`config.mk`:
```
export PLATFORM = asap7
export DESIGN_NAME = decodificador_scan_flat
export DESIGN_NICKNAME = d
export VERILOG_FILES = /design/src/rtl/decodificador_pkg.sv /design/src/rtl/decodificador_scan_if.sv /design/src/rtl/decodificador_scan_prescaler.sv /design/src/rtl/decodificador_scan.sv /design/src/flat_wrapper.sv
export SDC_FILE = /design/constraint.sdc
export NUM_CORES = 1
export LEC_CHECK = 0
export ABC_CLOCK_PERIOD_IN_PS = 380
export BUFFER_PORTS_ARGS = -buffer_cell BUFx2_ASAP7_75t_R
export CAP_MARGIN = 20
export CORE_UTILIZATION = 33
export CORNER = BC
export CTS_BUF_LIST = BUFx8_ASAP7_75t_R
export CTS_CLUSTER_DIAMETER = 20
export DETAILED_ROUTE_END_ITERATION = 12
export PLACE_DENSITY_LB_ADDON = 0.2
export REMOVE_ABC_BUFFERS = 1
export SLEW_MARGIN = 15
export SYNTH_ARGS = -nofsm -noshare
export SYNTH_HDL_FRONTEND = slang
export SYNTH_HIERARCHICAL = 1
export SYNTH_MINIMUM_KEEP_SIZE = 0
export SYNTH_SLANG_ARGS = --single-unit
```
`constraint.sdc`:
```
# times in ps, capacitances in fF
create_clock -name clk -period 380 [get_ports clk]
set_input_delay 57 -clock clk [delete_from_list [all_inputs] [get_ports clk]]
set_output_delay 57 -clock clk [all_outputs]
set_load 2 [all_outputs]
```
`src/rtl/decodificador_pkg.sv`:
```
// Shared definitions for the registered one-hot decoder family.
package decodificador_pkg;

   localparam logic MODE_DIRECT = 1'b0;
   localparam logic MODE_SCAN   = 1'b1;

   localparam int unsigned ONEHOT_MAX_W = 32;

   // One-hot encode idx into a vector whose meaningful width is 'width' (<= 32).
   function automatic logic [ONEHOT_MAX_W-1:0] onehot(input logic [4:0] idx,
                                                       input int unsigned width);
      logic [ONEHOT_MAX_W-1:0] v;
      v = '0;
      if (32'(idx) < width) v[idx] = 1'b1;
      return v;
   endfunction

endpackage

```
`src/rtl/decodificador_scan_if.sv`:
```
// Control/status bundle between the controller and the scan decoder.
interface decodificador_scan_if #(
   parameter int unsigned SEL_W = 3,
   parameter int unsigned DIV_W = 16
);
   localparam int unsigned N = 1 << SEL_W;

   logic             en;
   logic             mode;
   logic [SEL_W-1:0] sel_in;
   logic             sel_valid;
   logic             div_load;
   logic [DIV_W-1:0] div_val;
   logic [N-1:0]     out;
   logic [SEL_W-1:0] idx;
   logic             tick;

   modport master (
      output en, mode, sel_in, sel_valid, div_load, div_val,
      input  out, idx, tick
   );

   modport slave (
      input  en, mode, sel_in, sel_valid, div_load, div_val,
      output out, idx, tick
   );
endinterface

```
`src/rtl/decodificador_scan_prescaler.sv`:
```
// Programmable prescaler: counts 0..div_reg and flags the terminal count.
module scan_prescaler #(
   parameter int unsigned    DIV_W     = 16,
   parameter logic [DIV_W-1:0] DIV_RESET = DIV_W'(49999)
) (
   input  logic             clk,
   input  logic             rst,
   input  logic             run_i,
   input  logic             clear_i,
   input  logic             load_i,
   input  logic [DIV_W-1:0] div_val_i,
   output logic             tc_c
);

   logic [DIV_W-1:0] presc_q, presc_d;
   logic [DIV_W-1:0] div_q, div_d;

   // Load beats clear beats counting; tc only fires on an undisturbed terminal count.
   always_comb begin
      presc_d = presc_q;
      div_d   = div_q;
      tc_c    = 1'b0;
      if (load_i) begin
         div_d   = div_val_i;
         presc_d = '0;
      end else if (clear_i) begin
         presc_d = '0;
      end else if (run_i) begin
         if (presc_q == div_q) begin
            presc_d = '0;
            tc_c    = 1'b1;
         end else begin
            presc_d = presc_q + DIV_W'(1);
         end
      end
   end

   // Prescaler and divider registers.
   always_ff @(posedge clk or posedge rst) begin
      if (rst) begin
         presc_q <= '0;
         div_q   <= DIV_RESET;
      end else begin
         presc_q <= presc_d;
         div_q   <= div_d;
      end
   end

endmodule

```
`src/rtl/decodificador_scan.sv`:
```
// Registered one-hot decoder with direct-index and auto-scan modes.
module decodificador_scan
   import decodificador_pkg::*;
#(
   parameter int unsigned      SEL_W      = 3,
   parameter int unsigned      DIV_W      = 16,
   parameter logic [DIV_W-1:0] DIV_RESET  = DIV_W'(49999),
   parameter bit               ACTIVE_LOW = 1'b0
) (
   input  logic clk,
   input  logic rst,
   decodificador_scan_if.slave bus
);

   localparam int unsigned N = 1 << SEL_W;
   localparam logic [N-1:0] BLANK = {N{ACTIVE_LOW}};

   logic [SEL_W-1:0] idx_q, idx_d;
   logic [N-1:0]     out_q, out_d;
   logic             tick_q, tick_d;
   logic             mode_q, mode_d;
   logic [N-1:0]     oh_c;
   logic             mode_chg_c;
   logic             run_c;
   logic             tc_c;

   // A mode switch only counts on enabled edges; it restarts the prescaler.
   assign mode_chg_c = bus.en && (bus.mode != mode_q);
   assign run_c      = bus.en && (bus.mode == MODE_SCAN);

   scan_prescaler #(
      .DIV_W     (DIV_W),
      .DIV_RESET (DIV_RESET)
   ) u_presc (
      .clk       (clk),
      .rst       (rst),
      .run_i     (run_c),
      .clear_i   (mode_chg_c),
      .load_i    (bus.div_load),
      .div_val_i (bus.div_val),
      .tc_c      (tc_c)
   );

   // Next index, tick and (optionally inverted) decoded output.
   always_comb begin
      idx_d  = idx_q;
      tick_d = 1'b0;
      mode_d = mode_q;
      out_d  = BLANK;
      oh_c   = '0;
      if (bus.en) begin
         mode_d = bus.mode;
         if (bus.mode == MODE_DIRECT) begin
            if (bus.sel_valid) idx_d = bus.sel_in;
         end else if (tc_c) begin
            idx_d  = idx_q + SEL_W'(1);
            tick_d = 1'b1;
         end
         oh_c  = N'(onehot(5'(idx_d), N));
         out_d = ACTIVE_LOW ? ~oh_c : oh_c;
      end
   end

   // Output, index and mode registers; reset blanks the lines immediately.
   always_ff @(posedge clk or posedge rst) begin
      if (rst) begin
         idx_q  <= '0;
         out_q  <= BLANK;
         tick_q <= 1'b0;
         mode_q <= MODE_DIRECT;
      end else begin
         idx_q  <= idx_d;
         out_q  <= out_d;
         tick_q <= tick_d;
         mode_q <= mode_d;
      end
   end

   assign bus.out  = out_q;
   assign bus.idx  = idx_q;
   assign bus.tick = tick_q;

endmodule

```
`src/flat_wrapper.sv`:
```
// flat-port wrapper written by rule: the top's interface ports become plain ports
module decodificador_scan_flat import decodificador_pkg::*;
#(
   parameter int unsigned      SEL_W      = 3,
   parameter int unsigned      DIV_W      = 16,
   parameter logic [DIV_W-1:0] DIV_RESET  = DIV_W'(49999),
   parameter bit               ACTIVE_LOW = 1'b0
)
  (clk, rst, bus_en, bus_mode, bus_sel_in, bus_sel_valid, bus_div_load, bus_div_val, bus_out, bus_idx, bus_tick);
  decodificador_scan_if #(.SEL_W(SEL_W), .DIV_W(DIV_W)) bus_i ();
  input  logic clk;
  input  logic rst;
  input wire logic [$bits(bus_i.en)-1:0] bus_en;
  input wire logic [$bits(bus_i.mode)-1:0] bus_mode;
  input wire logic [$bits(bus_i.sel_in)-1:0] bus_sel_in;
  input wire logic [$bits(bus_i.sel_valid)-1:0] bus_sel_valid;
  input wire logic [$bits(bus_i.div_load)-1:0] bus_div_load;
  input wire logic [$bits(bus_i.div_val)-1:0] bus_div_val;
  output wire logic [$bits(bus_i.out)-1:0] bus_out;
  output wire logic [$bits(bus_i.idx)-1:0] bus_idx;
  output wire logic [$bits(bus_i.tick)-1:0] bus_tick;
  assign bus_i.en = bus_en;
  assign bus_i.mode = bus_mode;
  assign bus_i.sel_in = bus_sel_in;
  assign bus_i.sel_valid = bus_sel_valid;
  assign bus_i.div_load = bus_div_load;
  assign bus_i.div_val = bus_div_val;
  assign bus_out = bus_i.out;
  assign bus_idx = bus_i.idx;
  assign bus_tick = bus_i.tick;
  decodificador_scan #(.SEL_W(SEL_W), .DIV_W(DIV_W), .DIV_RESET(DIV_RESET), .ACTIVE_LOW(ACTIVE_LOW)) u_core (.clk(clk), .rst(rst), .bus(bus_i));
endmodule
```
* Word level (Yosys, flattened, before mapping) *
Cells that the tools add are included.

word-level totals
  word-level logic and storage cells = 34
  ROM bits = 0
  bits in latches = 0
  memories kept = 0
  memory bits (writable) = 0
  bits of input ports = 25
  register bits = 45

cells by class
  shifts and indexed selects = 0
  reductions and logical operators = 4
  div/mod/pow operators = 0
  equality and inequality tests = 2
  muxes and demuxes = 18
  $add $sub $neg = 2
  bitwise operators = 0
  order comparisons = 2
  multiply operators = 0

operators by type and width
  cell                                                                                 number
  16-bit 2-to-1 mux                                                                    4
  16-bit by 1-bit adder with 16-bit output, second input constant                      1
  16-bit equality test                                                                 1
  3-bit 2-to-1 mux                                                                     4
  1-bit 2-to-1 mux                                                                     8
  8-bit 2-to-1 mux                                                                     1
  3-bit by 6-bit less-than comparator with 1-bit output, second input constant         1
  3-bit by 1-bit adder with 3-bit output, second input constant                        1
  1-bit demux with 3-bit select                                                        1
  3-bit by 1-bit greater-or-equal comparator with 1-bit output, second input constant  1
  1-bit logical AND                                                                    3
  3-bit nonzero test                                                                   1
  1-bit inequality test                                                                1

* Longest topological paths before layout *
Gate-level depths: netlist of run 1.

  depth after elaboration = 13
  mapped depth = 11
  depth with buffers taken out = 9

* Cells and area by module *
Netlist of run 1, hierarchy kept.

by module, submodules not included
  module              area an instance (µm²)  seq. area each (µm²)  cells each  times used
  scan_prescaler      25.092                  12.131                153         1
  decodificador_scan  10.323                  4.928                 75          1

* Least setup slack after synthesis of run 1 *
Ideal clock, no wire load.

  path type = register -> register
  start = reg u_core.u_presc.presc_q[11]
  end = reg u_core.out_q[0] (netlist: u_core/bus.out[0])
  required time = 365.1 ps
  clock period less this slack = 300.9 ps
  arrival time = 286.1 ps
  setup slack = 79.1 ps
  path buffers = 1
  stages on the path, launching flop included = 11
  library setup time = 14.9 ps
  cell sequence = DFFASRHQNx1 XOR2x2 OR4x1 OR5x1 OR4x2 BUFx6f NOR2x1 AND2x4 AO32x1 OA21x2 AND3x1

between the ends
  longest elaborated chain between the ends = 13
  elaborated cells between the ends (all ways) = 14
  classes of those cells = 2 x order compare; 1 x eq/ne; 10 x mux; 1 x reduce/logical

ends and longest elaborated chain
  item                                                                                                                                                                line                                text
  start: declaration                                                                                                                                                  decodificador_scan_prescaler.sv:15  logic [DIV_W-1:0] presc_q, presc_d;
  start signal: assignment                                                                                                                                            decodificador_scan_prescaler.sv:44  presc_q <= presc_d;
  16-bit equality test (*)                                                                                                                                            decodificador_scan_prescaler.sv:29  if (presc_q == div_q) begin
  1-bit 2-to-1 mux (*)                                                                                                                                                decodificador_scan_prescaler.sv:29
  1-bit 2-to-1 mux (*)                                                                                                                                                decodificador_scan_prescaler.sv:28  end else if (run_i) begin
  1-bit 2-to-1 mux (*)                                                                                                                                                decodificador_scan_prescaler.sv:26  end else if (clear_i) begin
  1-bit 2-to-1 mux (*)                                                                                                                                                decodificador_scan_prescaler.sv:23  if (load_i) begin
  net u_core.tc_c                                                                                                                                                     decodificador_scan.sv:25            logic tc_c;
  3-bit 2-to-1 mux (*)                                                                                                                                                decodificador_scan.sv:55            end else if (tc_c) begin
  3-bit 2-to-1 mux (*)                                                                                                                                                decodificador_scan.sv:53            if (bus.mode == MODE_DIRECT) begin
  3-bit 2-to-1 mux (*)                                                                                                                                                decodificador_scan.sv:51            if (bus.en) begin
  3-bit by 6-bit less-than comparator with 1-bit output (not written as such) / 3-bit by 1-bit greater-or-equal comparator with 1-bit output (equally long branches)  decodificador_pkg.sv:14             if (32'(idx) < width) v[idx] = 1'b1;
  1-bit logical AND (not written as such)                                                                                                                             decodificador_pkg.sv:14
  1-bit 2-to-1 mux (not written as such)                                                                                                                              decodificador_pkg.sv:14
  1-bit demux with 3-bit select (*)                                                                                                                                   decodificador_pkg.sv:14
  8-bit 2-to-1 mux (*)                                                                                                                                                --
  net u_core.out_d[0]                                                                                                                                                 decodificador_scan.sv:19            logic [N-1:0] out_q, out_d;
  end signal: assignment                                                                                                                                              decodificador_scan.sv:73            out_q <= out_d;
  end: declaration                                                                                                                                                    decodificador_scan.sv:19

The timed path passes the listed nets; every way through them passes the cells marked *. The select of a mux whose other input is x is not followed.
A chain may end at the register's enable or synchronous reset.

* Worst setup path after layout of run 1 *
  start = reg u_core.u_presc.presc_q[0]
  end = reg u_core.out_q[4] (netlist: u_core/bus.out[4])

The elaborated chain is that of the path after synthesis.

==> flow_summary.yaml, run 1 <==
status:
  outcome: "finished clean"
synth:
  yosys_warnings: 34
  synthAdderAreaFrac_pct: 0
  syn_avg_cell_area_sq_um: 0.1553
  synth-compound-area-share_pct: 11.57
  ys_types: 35
  yosys_most_used_dff: "DFFASRHQNx1"
  synth.most_common_cell: "DFFASRHQNx1"
  synth_area_leaders: "DFFASRHQNx1, XOR2x2, OA21x2"
  synth-xor-area-share_pct: 10.46
  synthSimpleGateAreaFrac_pct: 23.92
  yosysSeqAreaShare_pct: 48.17
  synth_area_sq_um: 35.42
  netlist_instances: 228
  yosysTopAreaCell: "DFFASRHQNx1"
  synth_async_sr_flop_share_pct: 100.0
  yosys_register_bits: 45
  synth_top_area_share_pct: 48.17
  synth_comb_area_leader: "simple AND/OR/NAND/NOR gates"
  synth_commonest_cells: "DFFASRHQNx1, INVx1, NAND2x1, OA21x2, XOR2x2"
sta:
  final_max_slew_viol_count: 0
  min_period_over_period_pct: 84.28
  finalHoldViolCount: 0
  period_minus_slack_ps: 320.3
  worstMarginPinSlew_ps: 207.1
  setup_viol: 0
  clock_skew_ps: 2.641
  fin_ws_ps: 59.73
  relSlewSlack_pct: 35.27
  max_freq_mhz: 3122
  rsz0062_at_grt: "no"
  whs_ps: 32.26
  setup_tns_ps: 0
floorplan:
  die_y_microns: 12.36
  initial_core_util_pct: 33.47
  io_pins: 37
  die_x_microns: 12.36
  design.die.area_sq_um: 152.7
  placementRows: 38
  core_area_sq_um: 105.8
worst_setup_path:
  worstSetupPathType: "flop to flop"
  cp-end-kind: "flop"
  r2r-end: "u_core/bus.out[4]$_DFF_PP0_"
  crit_path_max_fanout: 15
  worst-r2r-setup-slack_ps: 60
  cpLargestDelayFamily: "simple AND/OR/NAND/NOR gates"
  slowest_delay_ps: 62
  critPathRequiredTime_ps: 403
  crit_chain: "XOR2x1 > OR4x1 > OR5x1 > OR4x2 > NOR2x1 > AND2x4 > AO32x1 > OA21x2 > AND3x1"
  startpoint_type: "flop"
  path_buf_inv: 0
  cpMaxStageDelayCell: "DFFASRHQNx1"
  rr_worst_depth: 9
  regToRegStartpoint: "u_core/u_presc/presc_q[0]$_DFFE_PP0P_"
  cp.arrival_ps: 343
placement:
  port_buffers: 36
  place.gp.congestion: 0.5112
  dpl.cell_count: 376
  pre_cts_slack_ps: 63.38
  hpwl_microns: 443.1
clocking:
  cts_resized: 0
  clk_latency_ps: 37
  clkSinkCount: 45
  root_buffer: "BUFx8"
  cts_tree: "done"
  numCtsBuffers: 5
  clock_path_buffers: 2
  cts_hold_buf: 0
  cts_setup_buffers: 0
  htreeDepth: 2
  clk_pin_slew_ps: 14
global_route:
  grt_pass1_vias: 2099
  grt-ovfl-total: 0
  track_usage_pct: 4.818
  grt_max_degree: 33
  grt_pass1_wl_microns: 958
drt:
  m4_length_microns: 34
  drc: 0
  wl_m2_microns: 245
  first_iter_violations: 33
  wl_per_cell_microns: 1.500
  route.m3.wl_microns: 273
  ant_nets: 0
  drt_wl_total_microns: 576
  first_pass_iters: 3
  num_vias: 2250
  viasPerCell: 5.859
cells_and_area:
  drive_above_1_share_pct: 35.39
  layoutNonFillerInstCount: 384
  area_delta_synth_final_pct: 20.21
  n_antenna_cell: 0
  fin_nets: 332
pwr:
  leakage_nw: 20.32
  p_total_w: 0.0003507
  powerDensity_nw_per_um2: 8238
  peakVddDrop_mv: 2.633
hold_path:
  hold_path_end: "u_core/u_presc/div_q[11]$_DFFE_PP0P_"
  min_from: "bus_div_val[11]"
  hold_class: "input port to flop"
  hold_path_depth: 2
flow_run:
  max_cap_viol_count: 0
==> flip-flops by register name, indices dropped and copies added (netlist names) <==
register,cells
u_core/u_presc/presc_q,16
u_core/u_presc/div_q,16
u_core/mode_q,1
u_core/bus.tick,1
u_core/bus.out,8
u_core/bus.idx,3
==> power by group <==
| part | switching, W | internal (W) |
|---|---|---|
| registers | 0.0000102 | 0.000136 |
| logic | 0.0000356 | 0.0000355 |
| clock network | 0.0000599 | 0.0000734 |
| total | 0.000106 | 0.000245 |
==> worst max-delay path by stage <==
| stage | startpoint | end | slack, ps | cells past startpoint |
|---|---|---|---|---|
| 3_3_place_gp | u_core/u_presc/presc_q[0]$_DFFE_PP0P_ | u_core/bus.out[6]$_DFF_PP0_ | 65 | 9 |
| 5_1_grt | u_core/u_presc/presc_q[0]$_DFFE_PP0P_ | u_core/bus.out[4]$_DFF_PP0_ | 51 | 9 |
| 2_1_floorplan | u_core/u_presc/presc_q[0]$_DFFE_PP0P_ | u_core/bus.out[0]$_DFF_PP0_ | 77 | 9 |
| 4_1_cts | u_core/u_presc/presc_q[0]$_DFFE_PP0P_ | u_core/bus.out[4]$_DFF_PP0_ | 61 | 9 |
| 3_5_place_dp | u_core/u_presc/presc_q[0]$_DFFE_PP0P_ | u_core/bus.out[4]$_DFF_PP0_ | 63 | 9 |
| 6_report | u_core/u_presc/presc_q[0]$_DFFE_PP0P_ | u_core/bus.out[4]$_DFF_PP0_ | 60 | 9 |
==> per-stage QoR <==
step           cell area (sq um)  util (%)
2_1_floorplan              36.39         -
3_3_place_gp               41.41     39.13
3_5_place_dp               41.41     39.13
4_1_cts                    42.57     40.23
5_1_grt                    42.57     40.23
6_report                   42.57     40.23
==> placed cells by master (no fill, tap or decap), types with 9 or more instances in the layout <==
cell / Yosys / layout
AND3x1: 17 / 17
BUFx2: 4 / 36
DFFASRHQNx1: 45 / 45
INVx1: 25 / 26
NAND2x1: 22 / 22
OA21x2: 21 / 21
OR3x1: 9 / 9
TIEHIx1: 2 / 45
XOR2x2: 20 / 20
==> per-layer routing <==
layer	global-route usage [%]	vias up	part of all wire [%]
M1	-	881	-
M4	1.508	24	5.9
M6	0	0	0
M7	0	-	0
M3	9.161	79	47
M5	1.861	0	4.0
M2	11.20	1266	43
==> area by class of cell <==
type / count / area [sq um]
inverters: 25 / 1.094
multi-input cells: 147 / 16.27
fillers: 541 / 63.25
well taps: 76 / 2.216
repair buffers: 38 / 2.799
tie cells: 45 / 1.968
clock buffers: 6 / 1.050
flip-flops and latches: 45 / 17.06
clock inverters: 2 / 0.1166
==> cells by family after synthesis <==
logic type	Yosys count
xor gates and xnor gates	23
other	2
and+or+nand+nor	87
buffers and inverters	34
AOI/OAI and AO/OA	37
DFF	45
Note: power is estimated with default switching activity, not from simulation.
==> inputs of run 2 (changes only) <==
ABC_CLOCK_PERIOD_IN_PS = 335   (was 380)
clock period = 335 ps   (was 380 ps; I/O delays follow)
==> flow_summary.yaml, run 2 (same netlist as run 1, synthesis figures left out) <==
status:
  outcome: "finished clean"
floorplan:
  design.die.area_sq_um: 152.7
  initial_core_util_pct: 33.47
  placementRows: 38
  die_y_microns: 12.36
  core_area_sq_um: 105.8
  die_x_microns: 12.36
  io_pins: 37
clocking:
  cts_tree: "done"
  clock_path_buffers: 2
  htreeDepth: 2
  clkSinkCount: 45
  clk_pin_slew_ps: 14
  clk_latency_ps: 37
  cts_setup_buffers: 0
  cts_hold_buf: 0
  root_buffer: "BUFx8"
  numCtsBuffers: 5
  cts_resized: 0
pwr:
  p_seq_share_pct: 41.9
  leakage_nw: 20.85
  p_sw_w: 0.0001264
  pwr-share-clk_pct: 37.3
  powerDensity_nw_per_um2: 9190
  switching_share_pct: 32.04
  power_frac_comb_pct: 20.8
  p_int_w: 0.0002681
  peakVddDrop_mv: 3.517
sta:
  rsz0062_at_grt: "no"
  relSlewSlack_pct: 65.59
  max_freq_mhz: 3427
  final_max_slew_viol_count: 0
  setup_tns_ps: 0
  clock_skew_ps: 2.588
  worstMarginPinSlew_ps: 110.1
  setup_viol: 0
  period_minus_slack_ps: 291.8
  min_period_over_period_pct: 87.12
  finalHoldViolCount: 0
global_route:
  track_usage_pct: 5.295
  grt_max_degree: 19
  grt_pass1_vias: 2172
  grt_pass1_wl_mm: 1.037
  grt-ovfl-total: 0
cells_and_area:
  final_core_util_pct: 40.58
  fill_cells: 548
  n_antenna_cell: 0
  drive_above_1_share_pct: 36.54
  seq_area_sq_um: 17.06
  fin_nets: 336
  area_delta_synth_final_pct: 21.24
  multi_input_area_sq_um: 16.27
  mostFrequentLayoutCells: "DFFASRHQNx1, TIEHIx1, BUFx2"
hold_path:
  min_from: "bus_div_val[3]"
  hold_class: "input port to flop"
drt:
  ant_nets: 0
  drt_wl_total_microns: 619
  wl_per_cell_microns: 1.595
  first_iter_violations: 69
  route.m3.wl_microns: 295
  m4_length_microns: 37
  viasPerCell: 5.856
  num_vias: 2272
  first_pass_iters: 4
  drc: 0
  maxUsedRoutingLayer: "M5"
  wl_m2_microns: 266
placement:
  hpwl_microns: 478.4
  port_buffers: 36
  place.gp.congestion: 0.5274
worst_setup_path:
  crit_path_max_fanout: 5
  startpoint_type: "flop"
  crit_start: "u_core/u_presc/presc_q[11]$_DFFE_PP0P_"
  worstSetupPathType: "flop to flop"
  cp-end-kind: "flop"
  regToRegStartpoint: "u_core/u_presc/presc_q[11]$_DFFE_PP0P_"
  critPathRequiredTime_ps: 359
  cp.arrival_ps: 316
flow_run:
  max_cap_viol_count: 0
[run 2: path summary, 6_finish.rpt]
path                       cells after the start                              endpoint  slack [ps]
hold / removal                                 2   u_core/u_presc/div_q[3]$_DFFE_PP1P_          26
max in group asynchronous                      3  u_core/u_presc/div_q[15]$_DFFE_PP1P_         228
hold reg to reg                                1         u_core/bus.idx[0]$_DFFE_PP0P_          47
setup reg to reg                               9           u_core/bus.out[2]$_DFF_PP0_          43
min in group asynchronous                      2           u_core/bus.out[3]$_DFF_PP0_          30
setup / recovery                               9           u_core/bus.out[2]$_DFF_PP0_          43
[run 2: power groups by stage]
stage	Combinational [W]	Clock, W	Sequential (W)
floorplan	0.0000620	0	0.000168
global placement	0.0000822	0	0.000169
detailed placement	0.0000827	0	0.000169
CTS	0.0000828	0.000150	0.000166
global route	0.0000871	0.000157	0.000166
finish	0.0000821	0.000147	0.000165
[run 2: worst max-delay path, stage by stage (launching register included)]
cell and delay (ps):
DFFASRHQNx1 56, XOR2x2 27, OR4x1 25, OR5x1 29, OR4x2 33, NOR2x1 20
AND2x4 20, AO32x1 23, OA21x2 24, AND3x1 20
[run 2: layer usage]
layer | vias to the layer above | GRT usage (%)
M7 | - | 0
M6 | 0 | 0
M5 | 0 | 1.806
M4 | 21 | 1.614
M3 | 87 | 9.972
M2 | 1275 | 12.69
M1 | 889 | -
[run 2: per-stage QoR]
stage / hold WS (ps) / cells / area [sq um] / power, W / setup slack [ps]
after global placement: 47.63 / 380 / 41.82 / 0.0002512 / 49.66
after detailed placement: 47.05 / 380 / 41.82 / 0.0002516 / 45.93
after global routing: 23.52 / 388 / 42.94 / 0.0004104 / 34.80
after CTS: 24.83 / 388 / 42.94 / 0.0003989 / 44.14
final: 25.63 / 388 / 42.94 / 0.0003946 / 43.16
after floorplan: 44.43 / 262 / 36.39 / 0.0002299 / 32.44
[run 2: area by class of cell]
class,instances,share of cell area [%]
Tap cell,76,5.161
Timing Repair Buffer,42,7.470
Clock inverter,3,0.5772
Inverter,25,2.547
Multi-Input combinational cell,147,37.89
Clock buffer,5,2.037
Sequential cell,45,39.73
Tie cell,45,4.584
==> inputs of run 3 (changes only) <==
ABC_CLOCK_PERIOD_IN_PS = 370   (was 335)
clock period = 370 ps   (was 335 ps; I/O delays follow)
==> flow_summary.yaml, run 3 (same netlist as run 1, synthesis figures left out) <==
global_route:
  grt_max_degree: 33
  grtUsagem2_pct: 11.51
  grt-ovfl-total: 0
  busiest_layer: "M2"
  grt_util_m4_pct: 1.561
  use_m3_pct: 9.384
  grt_pass1_wl_microns: 974
  track_usage_pct: 4.943
  grt_pass1_vias: 2103
placement:
  port_buffers: 36
  place.gp.congestion: 0.5137
  hpwl_microns: 452.2
  pre_cts_slack_ps: 53.36
  placed_cell_area_sq_um: 41.49
clocking:
  numCtsBuffers: 5
  clk_pin_slew_ps: 14
  cts_hold_buf: 0
  htreeDepth: 2
  root_buffer: "BUFx8"
  clock_path_buffers: 2
  clk_latency_ps: 37
  cts_tree: "done"
  clkSinkCount: 45
  cts_resized: 0
  cts_setup_buffers: 0
cells_and_area:
  n_antenna_cell: 0
  area_delta_synth_final_pct: 20.09
  drive_above_1_share_pct: 35.60
  fin_nets: 333
  mostFrequentLayoutCells: "DFFASRHQNx1, TIEHIx1, BUFx2"
  final_area_sq_um: 42.53
  final_core_util_pct: 40.19
floorplan:
  design.die.area_sq_um: 152.7
  placementRows: 38
  io_pins: 37
  initial_core_util_pct: 33.47
  die_x_microns: 12.36
  core_area_sq_um: 105.8
  die_y_microns: 12.36
sta:
  worstMarginPinSlew_ps: 148.6
  relSlewSlack_pct: 53.55
  finalHoldViolCount: 0
  setup_tns_ps: 0
  rsz0062_at_grt: "no"
  fin_ws_ps: 50.46
  min_period_over_period_pct: 86.36
  final_max_slew_viol_count: 0
  whs_ps: 31.33
  period_minus_slack_ps: 319.5
  clock_skew_ps: 2.301
  max_freq_mhz: 3130
  setup_viol: 0
drt:
  ant_nets: 0
  drt_wl_total_microns: 580
  first_pass_iters: 2
  first_iter_violations: 16
  num_vias: 2227
  viasPerCell: 5.784
  wl_per_cell_microns: 1.506
  drc: 0
worst_setup_path:
  critPathRequiredTime_ps: 393
  slowest_delay_ps: 62
  crit_path_max_fanout: 15
  cp.arrival_ps: 342
  cpMaxStageDelayCell: "DFFASRHQNx1"
  startpoint_type: "flop"
  crit_chain: "XOR2x1 > OR4x1 > OR5x1 > OR4x2 > NOR2x1 > AND2x4 > AO32x1 > OA21x2 > AND3x1"
  worstSetupPathType: "flop to flop"
  cp-end-kind: "flop"
status:
  outcome: "finished clean"
hold_path:
  hold_class: "input port to flop"
pwr:
  peakVddDrop_mv: 2.768
  powerDensity_nw_per_um2: 8144
  leakage_nw: 20.25
flow_run:
  max_cap_viol_count: 0
==> run 3: path summary, 6_finish.rpt <==
check / slack, ps / from / endpoint / depth (start not counted)
setup / recovery: 50 / u_core/u_presc/presc_q[0]$_DFFE_PP0P_ / u_core/bus.out[4]$_DFF_PP0_ / 9
hold / removal: 31 / bus_div_val[2] / u_core/u_presc/div_q[2]$_DFFE_PP1P_ / 2
setup reg to reg: 50 / u_core/u_presc/presc_q[0]$_DFFE_PP0P_ / u_core/bus.out[4]$_DFF_PP0_ / 9
hold reg to reg: 47 / u_core/bus.idx[0]$_DFFE_PP0P_ / u_core/bus.idx[0]$_DFFE_PP0P_ / 1
max in group asynchronous: 247 / rst / u_core/u_presc/presc_q[8]$_DFFE_PP0P_ / 3
min in group asynchronous: 36 / rst / u_core/bus.out[1]$_DFF_PP0_ / 2
==> run 3: metal layers <==
metal	wire length [microns]	vias to the layer above
M1	-	883
M7	0	-
M6	0	0
M5	22	0
M4	31	24
M3	269	69
M2	257	1251
==> run 3: per-stage QoR <==
| step | total power (W) | std cells |
|---|---|---|
| 6_report | 0.0003463 | 385 |
| 2_1_floorplan | 0.0002082 | 262 |
| 4_1_cts | 0.0003503 | 385 |
| 3_3_place_gp | 0.0002265 | 377 |
| 5_1_grt | 0.0003600 | 385 |
| 3_5_place_dp | 0.0002266 | 377 |
==> run 3: report_power, final <==
group          switching [W]  internal, W  leakage, nW
clock              0.0000599    0.0000637        0.843
combinational      0.0000365    0.0000362         14.5
sequential         0.0000103     0.000140         4.95
==> run 3: critical path, delay by kind of cell, from the launching register on <==
| kind | cells | cell delay [ps] |
|---|---|---|
| simple gates | 6 | 171 |
| flops | 1 | 62 |
| compound gates | 2 | 46 |
| xor+xnor | 1 | 24 |
==> run 3: area by class of cell <==
| type | instances | area (sq um) |
|---|---|---|
| inverter | 25 | 1.094 |
| fill | 551 | 63.29 |
| tap | 76 | 2.216 |
| sequential | 45 | 17.06 |
| clock inverter | 3 | 0.1604 |
| timing repair buffer | 39 | 2.887 |
| clock buffer | 5 | 0.8748 |
| tie | 45 | 1.968 |
| multi-input combinational | 147 | 16.27 |
